$ cat src/rtl/tug_pkg.sv
// Shared constants and helpers for the tug-of-war playfield.
// Positions run 0 (leftmost light) to 8 (rightmost light).
package tug_pkg;

    localparam int POS_W  = 4;
    localparam int N_LEDS = 9;

    typedef logic [POS_W-1:0]  pos_t;
    typedef logic [N_LEDS-1:0] leds_t;

    localparam pos_t POS_MIN    = 4'd0;
    localparam pos_t POS_MAX    = 4'd8;
    localparam pos_t POS_CENTER = 4'd4;
    localparam pos_t POS_STEP   = 4'd1;

    // One-hot decode: position 0 lights leds[8], position 8 lights leds[0].
    function automatic leds_t pos_to_leds(input pos_t pos);
        leds_t leds;
        if (pos <= POS_MAX) begin
            leds = leds_t'(9'd1) << (POS_MAX - pos);
        end else begin
            leds = '0;
        end
        return leds;
    endfunction

endpackage

$ cat src/rtl/press_pulse.sv
// Key conditioning: 2-flop synchronizer, previous-sample flop and a
// registered one-cycle strobe on each released-to-pressed transition.
module press_pulse (
    input  logic clk,
    input  logic reset,
    input  logic key_n,
    output logic pulse
);

    logic r_sync1;
    logic r_sync2;
    logic r_prev;
    logic r_pulse;

    // Synchronize the raw key and strobe when the synced sample goes 1 -> 0.
    always_ff @(posedge clk) begin
        if (reset) begin
            r_sync1 <= 1'b1;
            r_sync2 <= 1'b1;
            r_prev  <= 1'b1;
            r_pulse <= 1'b0;
        end else begin
            r_sync1 <= key_n;
            r_sync2 <= r_sync1;
            r_prev  <= r_sync2;
            r_pulse <= r_prev & ~r_sync2;
        end
    end

    assign pulse = r_pulse;

endmodule

$ cat src/rtl/tug_field.sv
// Tug-of-war playfield: two conditioned keys move a single lit position
// between the walls; a latched winner freezes the position.
module tug_field
    import tug_pkg::*;
(
    input  logic              clk,
    input  logic              reset,
    input  logic              key_l_n,
    input  logic              key_r_n,
    input  logic              game_over,
    output logic [N_LEDS-1:0] leds,
    output logic              left_end,
    output logic              right_end,
    output logic              l_pulse,
    output logic              r_pulse
);

    logic w_l_pulse;
    logic w_r_pulse;
    pos_t r_pos;

    press_pulse u_left (
        .clk   (clk),
        .reset (reset),
        .key_n (key_l_n),
        .pulse (w_l_pulse)
    );

    press_pulse u_right (
        .clk   (clk),
        .reset (reset),
        .key_n (key_r_n),
        .pulse (w_r_pulse)
    );

    // Position update: recovery, freeze/tie, then saturating moves.
    always_ff @(posedge clk) begin
        if (reset) begin
            r_pos <= POS_CENTER;
        end else if (r_pos > POS_MAX) begin
            r_pos <= POS_CENTER;
        end else if (game_over || (w_l_pulse == w_r_pulse)) begin
            r_pos <= r_pos;
        end else if (w_l_pulse && (r_pos != POS_MIN)) begin
            r_pos <= r_pos - POS_STEP;
        end else if (w_r_pulse && (r_pos != POS_MAX)) begin
            r_pos <= r_pos + POS_STEP;
        end else begin
            // A press into a wall leaves the light where it is.
            r_pos <= r_pos;
        end
    end

    assign leds      = pos_to_leds(r_pos);
    assign left_end  = (r_pos == POS_MIN);
    assign right_end = (r_pos == POS_MAX);
    assign l_pulse   = w_l_pulse;
    assign r_pulse   = w_r_pulse;

endmodule
$ cat config.mk
export PLATFORM = ihp-sg13g2
export DESIGN_NAME = tug_field
export DESIGN_NICKNAME = d
export VERILOG_FILES = /design/src/rtl/tug_pkg.sv /design/src/rtl/press_pulse.sv /design/src/rtl/tug_field.sv
export SDC_FILE = /design/constraint.sdc
export NUM_CORES = 1
export LEC_CHECK = 0
export ABC_AREA = 0
export BUFFER_PORTS_ARGS = -buffer_cell sg13g2_buf_2
export CAP_MARGIN = 20
export CORE_AREA = 20 20 83 86
export CTS_BUF_LIST = sg13g2_buf_16
export CTS_CLUSTER_SIZE = 4
export DETAILED_ROUTE_END_ITERATION = 16
export DIE_AREA = 0 0 103 106
export HOLD_SLACK_MARGIN = 0.15
export PLACE_DENSITY = 0.52
export SLEW_MARGIN = 0
export SYNTH_ARGS = -nofsm -noshare
export SYNTH_HDL_FRONTEND = slang
export SYNTH_SLANG_ARGS = --single-unit
$ cat constraint.sdc
create_clock -name clk -period 0.92 [get_ports clk]
set_input_delay 0.046 -clock clk [delete_from_list [all_inputs] [get_ports clk]]
set_output_delay 0.046 -clock clk [all_outputs]
set_load 0.1 [all_outputs]
==> metrics.md, run 1 <==
| Metric | Value |
|---|---|
| Kind of capture point of the worst setup path | `flop` |
| Post-synthesis sequential area ratio | `47.8%` |
| PD cells | `821 nW/um2` |
| Drt first-iter violations | `47` |
| Wire length of the first global-routing pass | `3.72 mm` |
| Number of DRC violations after detailed routing | `0` |
| Buffer depth of the longest clock path | `2` |
| DIE AREA | `10900 um2` |
| Top cells by area, synth | `dfrbpq_1, or2_1, nor2_1` |
| Kind of path behind the tightest hold check | `primary input to flop` |
| Data required time at the worst endpoint | `920 ps` |
| Result of the run | `finished, final reports clean` |
| CP max stage cell | `dfrbpq_2` |
| WL final | `2.30 mm` |
| Period utilisation layout | `96.5%` |
| Fill cell total of the finished layout | `213` |
| Worst-Skew Late Latency | `120 ps` |
| Share of the synthesized area in the top cell type | `47.8%` |
| # Max-Cap Violations | `0` |
| Growth of design area from synthesis to finish | `63.3%` |
| Effective utilization at floorplan | `32.6%` |
| CTS tree | `done` |
| Maximum cell stage delay along the critical path | `200 ps` |
| Number of rows in the core area | `16` |
| Placer's final routability congestion estimate | `0.475` |
| Worst-case vdd ir drop | `12.7 mV` |
| Number of max-fanout violations in the final report | `0` |
| Worst-case clock skew | `2.70 ps` |
| TritonCTS buffer count | `3` |
| Total global-route track usage | `3.16%` |
| Chain of cells forming the critical path | `nand2b_2 > a221oi_1 > buf_1 > nand3_1 > nand4_1` |
| Leakage power of the design | `130 nW` |
| Max H-tree Level | `1` |
| Worst EP arrival | `890 ps` |
| Final setup slack of the worst path | `31.7 ps` |
| Tapcell Cnt | `0` |
| Mapped Area | `1230 um2` |
| Cell accounting for the most synthesized area | `dfrbpq_1` |
| Antenna fix cells | `0` |
| Number of antenna violations at the first check in global routing | `0` |
| Overall power consumption | `0.00165 W` |
| Width of the die | `103 um` |
| Fraction of layout instances using a drive strength above 1 | `36.6%` |
| Utilization after layout | `53.2%` |
| Setup repair after global routing missed its margin | `true` |
| Post-DR vias/cell | `4.71` |
| Maximum fanout count along the critical path | `6` |
| Setup Slack @ Placement | `3.78 ps` |
| Buffers on Ports | `17` |
| WS Path Type | `flop to flop` |
| Inst Count DP | `112` |
| Largest net degree at the start of global routing | `8` |
| Max_slew headroom | `91.3%` |
| Finished Layout Cells | `123` |
| Number of I/O pins | `18` |
| Remaining antenna violation count | `0` |
| Area of the core region | `3770 um2` |
| Transition time of the tightest slew-check pin | `217 ps` |
| Most used cells in the layout excluding fill and tap cells | `buf_2, tiehi, buf_16, buf_1` |
| Number of sinks on the clock net | `12` |
| Post-synthesis instance total | `80` |
| Clock edge transition at the registers on the reported setup and hold paths | `20 ps` |
| GR Overflow Total | `0` |
| CTS Root Cell | `buf_16` |
| Final Hold Vio Count | `0` |
| Routed wire per std cell | `18.7 um` |
| Flip-flop and latch count after synthesis | `12` |
| Maximum achievable frequency | `1.13 GHz` |
| Detailed-placement wirelength estimate | `1.81 mm` |
| Crit path launch type | `flop` |
| Number of global-route vias before repair | `618` |
| Die H | `106 um` |
| Number of warnings printed during yosys synthesis | `1` |
| Final net count | `129` |
| Pre-antenna DRT Iters | `4` |
| Final number of setup-violating endpoints | `0` |
| Number of distinct library cells after synthesis | `25` |
| Crit path time final | `888 ps` |
| Average cell area after synthesis | `15.4 um2` |
| Fin. max-slew vios | `0` |
| Vias after detailed routing | `579` |
==> synth_stat cells (all sizes together) <==
cell	number
dfrbpq	12
nor2	8
or2	8
nand2	7
nor3	7
buf	6
nand2b	6
o21ai	4
inv	3
xor2	3
a21oi	2
and2	2
nand3	2
nand3b	2
nor2b	2
nor4	2
a221oi	1
nand4	1
or3	1
tiehi	1
==> per-stage QoR <==
stage,cell area [um2],setup TNS [ps],hold slack (ps)
global placement,1720,0,210
CTS,1960,0,165
global route,2010,-38.4,174
detailed placement,1720,0,213
finish,2010,0,165
floorplan,1410,-845,151
==> state kept, by name (all words and copies together) (netlist names) <==
signal,flops
r_pos,4
u_left.pulse,1
u_left.r_prev,1
u_left.r_sync1,1
u_left.r_sync2,1
u_right.pulse,1
u_right.r_prev,1
u_right.r_sync1,1
u_right.r_sync2,1
==> where the power goes <==
group | switching, W | internal, W
clock network | 0.000156 | 0.000478
registers | 0.0000161 | 0.000709
logic | 0.000167 | 0.000124
==> metal layers <==
layer	up-vias	GRT usage (%)	part of all wire, %	routed length [um]
Metal1	345	-	-	-
Metal2	226	8.60	60	1390
Metal3	8	4.64	38	874
Metal4	0	0	1.5	35
Metal5	-	0	0	0
==> worst max-delay path, delay by kind of cell, from the launching register on <==
kind | cells | cell delay, ps
buf+inv | 1 | 120
simple gates | 3 | 240
flops | 1 | 200
compound gates | 1 | 200
==> what timing repair did <==
| item | 4_1_cts | 5_1_grt |
|---|---|---|
| setup buffers | 3 | 2 |
| hold buffers | 2 | 0 |
| endpoints found under the setup margin | 7 | 7 |
| hold endpoints to repair | 2 | 0 |
| gates cloned | 0 | 0 |
| pin swaps | 1 | 4 |
| gates resized for setup | 6 | 8 |
==> final cells by class <==
cell class                      instances  area (um2)  share of cell area, %
Timing Repair Buffer                   34         564                   28.1
Inverter                                3        16.3                  0.813
Clock buffer                            3         136                   6.78
Clock inverter                          1        5.44                  0.271
Sequential cell                        12         597                   29.7
Multi-Input combinational cell         58         602                   30.0
Tie cell                               12        87.1                   4.34
==> worst paths after layout <==
path         cells after the start               to  slack (ps)           from
max reg2reg                      5         r_pos[2]          30   u_left.pulse
max                              5         r_pos[2]          30   u_left.pulse
min                              2  u_right.r_sync2         160          reset
min reg2reg                      2     u_left.pulse         250  u_left.r_prev
==> logic make-up after synthesis <==
kind of cell	synth area share [%]
simple gates	35.5
flops	47.8
buf+inv	6.49
compound gates	6.05
xor+xnor	3.54
other cells	0.590
Note: power is estimated with default switching activity, not from simulation.
==> run 2, diff against run 1 <==
--- a/config.mk
+++ b/config.mk
@@ -5,7 +5,7 @@
 export SDC_FILE = /design/constraint.sdc
 export NUM_CORES = 1
 export LEC_CHECK = 0
-export ABC_AREA = 0
+export ABC_AREA = 1
 export BUFFER_PORTS_ARGS = -buffer_cell sg13g2_buf_2
 export CAP_MARGIN = 20
 export CORE_AREA = 20 20 83 86
@@ -14,7 +14,7 @@
 export DETAILED_ROUTE_END_ITERATION = 16
 export DIE_AREA = 0 0 103 106
 export HOLD_SLACK_MARGIN = 0.15
-export PLACE_DENSITY = 0.52
+export PLACE_DENSITY = 0.51
 export SLEW_MARGIN = 0
 export SYNTH_ARGS = -nofsm -noshare
 export SYNTH_HDL_FRONTEND = slang
==> metrics.md, run 2 <==
| Metric | Value |
|---|---|
| Result of the run | `complete, but fails checks` |
| Failing checks | `negative setup slack` |
| FF-to-FF End | `r_pos[3]` |
| Main flop type after synthesis | `dfrbpq_1` |
| Transition time of the tightest slew-check pin | `215 ps (-2.19 ps)` |
| TritonCTS buffer count | `3 (unchanged)` |
| Crit path launch type | `flop` |
| Metal3 Resource Use GR | `5.46% (+0.82 points)` |
| Die H | `106 um (unchanged)` |
| Final net count | `144 (+12%)` |
| Leakage power of the design | `121 nW (-6.7%)` |
| Top cells by area, synth | `dfrbpq_1, nand2_1, nor3_1` |
| Buffer depth of the longest clock path | `2 (unchanged)` |
| Global Route Metal2 Usage | `9.29% (+0.69 points)` |
| Growth of design area from synthesis to finish | `83.8%` |
| Vias after detailed routing | `639 (+10%)` |
| Mapped Area | `1170 um2 (-4.6%)` |
| Final setup slack of the worst path | `-11.1 ps (-42.8 ps)` |
| Number of warnings printed during yosys synthesis | `1 (unchanged)` |
| Number of global-route vias before repair | `661 (+7.0%)` |
| Final Hold Vio Count | `0 (unchanged)` |
| DIE AREA | `10900 um2 (unchanged)` |
| Kind of capture point of the worst setup path | `flop` |
| Buffers on Ports | `17 (unchanged)` |
| Placer's final routability congestion estimate | `0.500 (+5.2%)` |
| Clock edge transition at the registers on the reported setup and hold paths | `20 ps (about the same)` |
| Number of DRC violations after detailed routing | `0 (unchanged)` |
| Most used cells in the layout excluding fill and tap cells | `buf_1, tiehi, nand2_2, buf_2` |
| # Max-Cap Violations | `0 (unchanged)` |
| Number of max-fanout violations in the final report | `0 (unchanged)` |
| Number of distinct library cells after synthesis | `18 (-28%)` |
| Kind of path behind the tightest hold check | `primary input to flop` |
| Crit path time final | `931 ps (+42.8 ps)` |
| Maximum achievable frequency | `1.07 GHz (-4.6%)` |
| Post-synthesis instance total | `81 (+1.3%)` |
| Path depth of the worst reg2reg path | `10 (+5)` |
| Effective utilization at floorplan | `31.1% (-1.5 points)` |
| Area of the core region | `3770 um2 (unchanged)` |
| Wire length on Metal2 | `1.43 mm (+2.7%)` |
| Average cell area after synthesis | `14.5 um2 (-5.8%)` |
| CTS Root Cell | `buf_16` |
| Remaining antenna violation count | `0 (unchanged)` |
| GRT busiest layer | `Metal2` |
| Setup repair after global routing missed its margin | `true` |
| Worst Hold End | `u_right.r_sync1` |
| Total global-route track usage | `3.54% (+0.39 points)` |
| R2R setup slack | `-10 ps (-40 ps)` |
| GR Overflow Total | `0 (unchanged)` |
| Depth of the worst hold-timing path | `3 (+1)` |
| Worst EP arrival | `930 ps (+40 ps)` |
| Max H-tree Level | `1 (unchanged)` |
| Worst-Skew Late Latency | `120 ps (about the same)` |
| Tapcell Cnt | `0 (unchanged)` |
| WS Path Type | `flop to flop` |
| Number of rows in the core area | `16 (unchanged)` |
| Post-DR vias/cell | `4.63 (-1.6%)` |
| Leading cell type in the layout, fill and taps excluded | `buf_1` |
| Maximum fanout count along the critical path | `4 (-2)` |
| Most frequent cells after synthesis | `dfrbpq_1, inv_1, nand2_1, nor3_1, nand2b_1` |
| Period utilisation layout | `101% (+4.7 points)` |
| Share of the synthesized area in the top cell type | `50.1% (+2.3 points)` |
| Top register by number of flip-flops | `r_pos` |
| Flip-flop count of the largest register, all copies and words added | `4 (unchanged)` |
| Number of antenna violations at the first check in global routing | `0 (unchanged)` |
| Hold slack | `177 ps (+12.4 ps)` |
| Drt first-iter violations | `19 (-60%)` |
| Worst-case vdd ir drop | `12.2 mV (-3.3%)` |
| Number of sinks on the clock net | `12 (unchanged)` |
| Fin. max-slew vios | `0 (unchanged)` |
| Worst-case clock skew | `0.758 ps (-1.94 ps)` |
| Cell accounting for the most synthesized area | `dfrbpq_1` |
| Flip-flop and latch count after synthesis | `12 (unchanged)` |
| Max_slew headroom | `91.4% (about the same)` |
| Metal4 Wirelength | `24 um (-31%)` |
| Worst flop-to-flop path startpoint | `r_pos[1]` |
| Start point of the worst hold path | `reset` |
| WL final | `2.54 mm (+10%)` |
| Pre-antenna DRT Iters | `4 (unchanged)` |
| Final number of setup-violating endpoints | `2 (+2)` |
| Metal4 track demand over resource | `0% (unchanged)` |
| Detailed-placement wirelength estimate | `1.89 mm (+4.0%)` |
| Routed wire per std cell | `18.4 um (-1.6%)` |
| Wire length of the first global-routing pass | `4.05 mm (+8.7%)` |
| Utilization after layout | `57.2% (+3.9 points)` |
| Fill cell total of the finished layout | `210 (-1.4%)` |
| Setup Slack @ Placement | `-8.24 ps (-12.0 ps)` |
| Data required time at the worst endpoint | `920 ps (about the same)` |
| Largest net degree at the start of global routing | `8 (unchanged)` |
| Number of I/O pins | `18 (unchanged)` |
| CTS tree | `done` |
| Width of the die | `103 um (unchanged)` |
| Antenna fix cells | `0 (unchanged)` |
| Fraction of layout instances using a drive strength above 1 | `45.7% (+9.1 points)` |
| Post-synthesis sequential area ratio | `50.1% (+2.3 points)` |
| PD cells | `652 nW/um2 (-21%)` |
| Metal3 routed wirelength | `1.09 mm (+24%)` |
-- run 2: changes by cell type in the layout (fill, tap and decap cells not counted), moves of 4 or more --
cell,change
nand2_2,+9
inv_2,+4
or2_1,-7
buf_1,+9
-- run 2: worst max path at each step --
stage,to,from
6_report,r_pos[3],r_pos[1]
5_1_grt,r_pos[2],r_pos[1]
4_1_cts,r_pos[3],r_pos[1]
3_5_place_dp,r_pos[1],r_pos[2]
3_3_place_gp,r_pos[1],r_pos[2]
2_1_floorplan,r_pos[3],r_pos[1]
-- run 2: critical path: stages (launching register included) --
cell	delay, ps
dfrbpq_2	180
nor2_2	90
nand2_2	70
nand2_2	60
nand2_2	60
a21oi_2	80
nand2_2	60
nand2_1	40
nand2_1	40
nor2b_1	80
nor2b_1	40
-- run 2: area by class of cell --
class	instances	area [um2]	share of cell area (%)
Multi-Input combinational cell	54	590	27.3
Tie cell	12	87.1	4.04
Sequential cell	12	595	27.6
Clock inverter	1	5.44	0.252
Inverter	12	96.2	4.46
Timing Repair Buffer	44	648	30.0
Clock buffer	3	136	6.31
-- run 2: kinds of logic (layout without fill, tap and decap cells) --
logic type | count (synthesis) | count (layout) | share of synthesized area (%)
AO/OA/AOI/OAI | 9 | 9 | 7.73
XOR/XNOR | 2 | 2 | 2.47
buffers and inverters | 14 | 60 | 6.80
flip-flops | 12 | 12 | 50.1
other | 1 | 12 | 0.618
AND/OR/NAND/NOR | 43 | 43 | 32.3
-- run 2: stage by stage --
stage | setup TNS [ps] | cell area (um2) | cells | total power [W]
final | -20.4 | 2160 | 138 | 0.00141
after detailed placement | -8.24 | 1720 | 121 | 0.000762
after global placement | -18.1 | 1720 | 121 | 0.000762
after floorplan | -1460 | 1320 | 92 | 0.000743
after CTS | -25.5 | 1950 | 131 | 0.00141
after global routing | -297 | 2160 | 138 | 0.00145
-- run 2: per-layer routing --
layer	part of all wire [%]	up-vias
Metal1	-	362
Metal2	56	269
Metal3	43	8
Metal4	0.95	0
Metal5	0	-
-- run 2: timing repair --
item,4_1_cts,5_1_grt
endpoints found under the hold margin,2,0
setup buffers,4,7
gates resized for setup,8,26
pin swaps,6,10
hold buffers,2,0
setup endpoints to repair,9,13
-- run 2: power by group --
part / internal, W / total (W) / switching (W)
Clock: 0.000478 / 0.000633 / 0.000155
Combinational: 0.0000337 / 0.0000790 / 0.0000453
Sequential: 0.000690 / 0.000694 / 0.00000335
Total: 0.00120 / 0.00141 / 0.000204
==> run 3, diff against run 2 <==
--- a/config.mk
+++ b/config.mk
@@ -8,11 +8,11 @@
 export ABC_AREA = 1
 export BUFFER_PORTS_ARGS = -buffer_cell sg13g2_buf_2
 export CAP_MARGIN = 20
-export CORE_AREA = 20 20 83 86
+export CORE_MARGIN = 20
+export CORE_UTILIZATION = 30
 export CTS_BUF_LIST = sg13g2_buf_16
 export CTS_CLUSTER_SIZE = 4
 export DETAILED_ROUTE_END_ITERATION = 16
-export DIE_AREA = 0 0 103 106
 export HOLD_SLACK_MARGIN = 0.15
 export PLACE_DENSITY = 0.51
 export SLEW_MARGIN = 0
==> metrics.md, run 3 (synthesis results as in run 2) <==
| Metric | Value |
|---|---|
| Result of the run | `complete, but fails checks` |
| Failing checks | `negative setup slack` |
| Data required time at the worst endpoint | `910 ps (about the same)` |
| Setup repair after global routing missed its margin | `true` |
| Area of the core region | `3510 um2 (-7.0%)` |
| Worst-Skew Late Latency | `120 ps (about the same)` |
| Top register by number of flip-flops | `r_pos` |
| Number of rows in the core area | `15 (-1)` |
| Crit path time final | `939 ps (+7.89 ps)` |
| Placer's final routability congestion estimate | `0.477 (-4.6%)` |
| Max_slew headroom | `91.2% (-0.25 points)` |
| Fin. max-slew vios | `0 (unchanged)` |
| GR Overflow Total | `0 (unchanged)` |
| TritonCTS buffer count | `3 (unchanged)` |
| Final number of setup-violating endpoints | `2 (unchanged)` |
| Area of combinational cells with multiple inputs | `581 um2 (-1.5%)` |
| Metal3 routed wirelength | `1.14 mm (+5.1%)` |
| CP max stage cell | `dfrbpq_2` |
| Worst-case clock skew | `0.475 ps (-0.283 ps)` |
| Depth of the critical timing path with buffers and inverters included | `8 (-2)` |
| Gate family responsible for the most delay along the worst path | `simple AND/OR/NAND/NOR gates` |
| Worst flop-to-flop path startpoint | `r_pos[0]` |
| CTS Root Cell | `buf_16` |
| DIE AREA | `10500 um2 (-3.7%)` |
| Worst EP arrival | `930 ps (about the same)` |
| Vias after detailed routing | `613 (-4.1%)` |
| Hold slack | `171 ps (-5.94 ps)` |
| Crit path launch type | `flop` |
| Worst-case vdd ir drop | `2.90 mV (-76%)` |
| WL final | `2.36 mm (-6.9%)` |
| Buffer depth of the longest clock path | `2 (unchanged)` |
| Transition time of the tightest slew-check pin | `221 ps (+6.33 ps)` |
| Fraction of layout instances using a drive strength above 1 | `44.3% (-1.4 points)` |
| Tapcell Cnt | `0 (unchanged)` |
| Fill cell total of the finished layout | `203 (-3.3%)` |
| Remaining antenna violation count | `0 (unchanged)` |
| Wire length on Metal2 | `1.20 mm (-16%)` |
| Routed wire per std cell | `18.0 um (-2.0%)` |
| CTS tree | `done` |
| Metal4 Wirelength | `20 um (-17%)` |
| Post-DR vias/cell | `4.68 (+1.1%)` |
| Chain of cells forming the critical path | `nor2_2 > nand2_2 > nor2_2 > o21ai_1 > nand2_2 > buf_1 > nor3_2 > nor3_1` |
| Die H | `103 um (-3.2%)` |
| Flip-flop count of the largest register, all copies and words added | `4 (unchanged)` |
| Leading cell type in the layout, fill and taps excluded | `buf_1` |
| Total global-route track usage | `3.18% (-0.36 points)` |
| Pre-antenna DRT Iters | `4 (unchanged)` |
| WP buf/inv | `1 (+1)` |
| Maximum achievable frequency | `1.07 GHz (-0.84%)` |
| Growth of design area from synthesis to finish | `64.8%` |
| # Max-Cap Violations | `0 (unchanged)` |
| Maximum cell stage delay along the critical path | `180 ps (about the same)` |
| Antenna fix cells | `0 (unchanged)` |
| Largest net degree at the start of global routing | `8 (unchanged)` |
| Most used cells in the layout excluding fill and tap cells | `buf_1, tiehi, buf_2` |
| Detailed-placement wirelength estimate | `1.86 mm (-1.5%)` |
| Start point of the worst hold path | `reset` |
| Crit. Startpoint | `r_pos[0]` |
| Utilization after layout | `55.1% (-2.1 points)` |
| Max H-tree Level | `1 (unchanged)` |
| Clock edge transition at the registers on the reported setup and hold paths | `20 ps (about the same)` |
| Leakage power of the design | `115 nW (-4.9%)` |
| Number of I/O pins | `18 (unchanged)` |
| Width of the die | `103 um (-0.43%)` |
| Number of DRC violations after detailed routing | `0 (unchanged)` |
| Kind of capture point of the worst setup path | `flop` |
| Number of antenna violations at the first check in global routing | `0 (unchanged)` |
| Final net count | `137 (-4.9%)` |
| Maximum fanout count along the critical path | `6 (+2)` |
| Wire length of the first global-routing pass | `3.56 mm (-12%)` |
| Number of max-fanout violations in the final report | `0 (unchanged)` |
| Depth of the worst hold-timing path | `3 (unchanged)` |
| Final Hold Vio Count | `0 (unchanged)` |
| Setup Slack @ Placement | `-5.02 ps (+3.22 ps)` |
| Number of global-route vias before repair | `603 (-8.8%)` |
| Final setup slack of the worst path | `-19.0 ps (-7.89 ps)` |
| Drt first-iter violations | `23 (+4)` |
| Path depth of the worst reg2reg path | `8 (-2)` |
| Number of sinks on the clock net | `12 (unchanged)` |
| Period utilisation layout | `102% (+0.86 points)` |
| PD cells | `724 nW/um2 (+11%)` |
| WS Path Type | `flop to flop` |
| Kind of path behind the tightest hold check | `primary input to flop` |
| Combined flip-flop and latch cell area | `597 um2 (+0.30%)` |
| Effective utilization at floorplan | `33.4% (+2.3 points)` |
| Buffers on Ports | `17 (unchanged)` |
-- run 3: changes by cell type in the layout (fill, tap and decap cells not counted), sizes merged --
cell  before  now
buf       45   38
-- run 3: per-layer routing --
layer / track usage (%) / part of all wire (%) / up-vias
Metal5: 0 / 0 / -
Metal4: 0 / 0.85 / 0
Metal1: - / - / 348
Metal3: 6.02 / 48 / 6
Metal2: 6.77 / 51 / 259
-- run 3: worst paths after layout --
kind	endpoint	slack, ps
min	u_right.r_sync2	170
min reg2reg	u_left.pulse	250
max	r_pos[1]	-20
max reg2reg	r_pos[1]	-20
-- run 3: cell type report --
cell class                 count  area share (%)
multi-input combinational     54            30.0
timing repair buffer          37            23.3
inverter                      12            4.03
clock buffer                   3            7.04
sequential                    12            30.9
tie                           12            4.50
clock inverter                 1           0.281
-- run 3: worst reg2reg max path, stage delays in order (launching register included) --
cell and delay, ps:
dfrbpq_2 180, nor2_2 90, nand2_2 70, nor2_2 70, o21ai_1 80, nand2_2 90, buf_1 100, nor3_2 40
nor3_1 90
-- run 3: where the power goes --
part	internal (W)	total, W	switching (W)
combinational	0.0000292	0.0000724	0.0000432
clock	0.000478	0.000634	0.000156
sequential	0.000691	0.000695	0.00000371
total	0.00120	0.00140	0.000203
-- run 3: timing repair --
item	CTS	global route
pin swaps	1	8
resized for setup	6	15
endpoints found under the hold margin	2	0
hold buffers	2	0
endpoints found under the setup margin	9	13
setup buffers	0	4
-- run 3: through the flow --
step | total power, W | setup TNS [ps] | instances | area (um2)
detailed placement | 0.000761 | -6.74 | 121 | 1650
finish | 0.00140 | -35.2 | 131 | 1930
floorplan | 0.000743 | -1460 | 92 | 1320
global route | 0.00144 | -266 | 131 | 1930
CTS | 0.00141 | 0 | 127 | 1840
global placement | 0.000760 | 0 | 121 | 1650
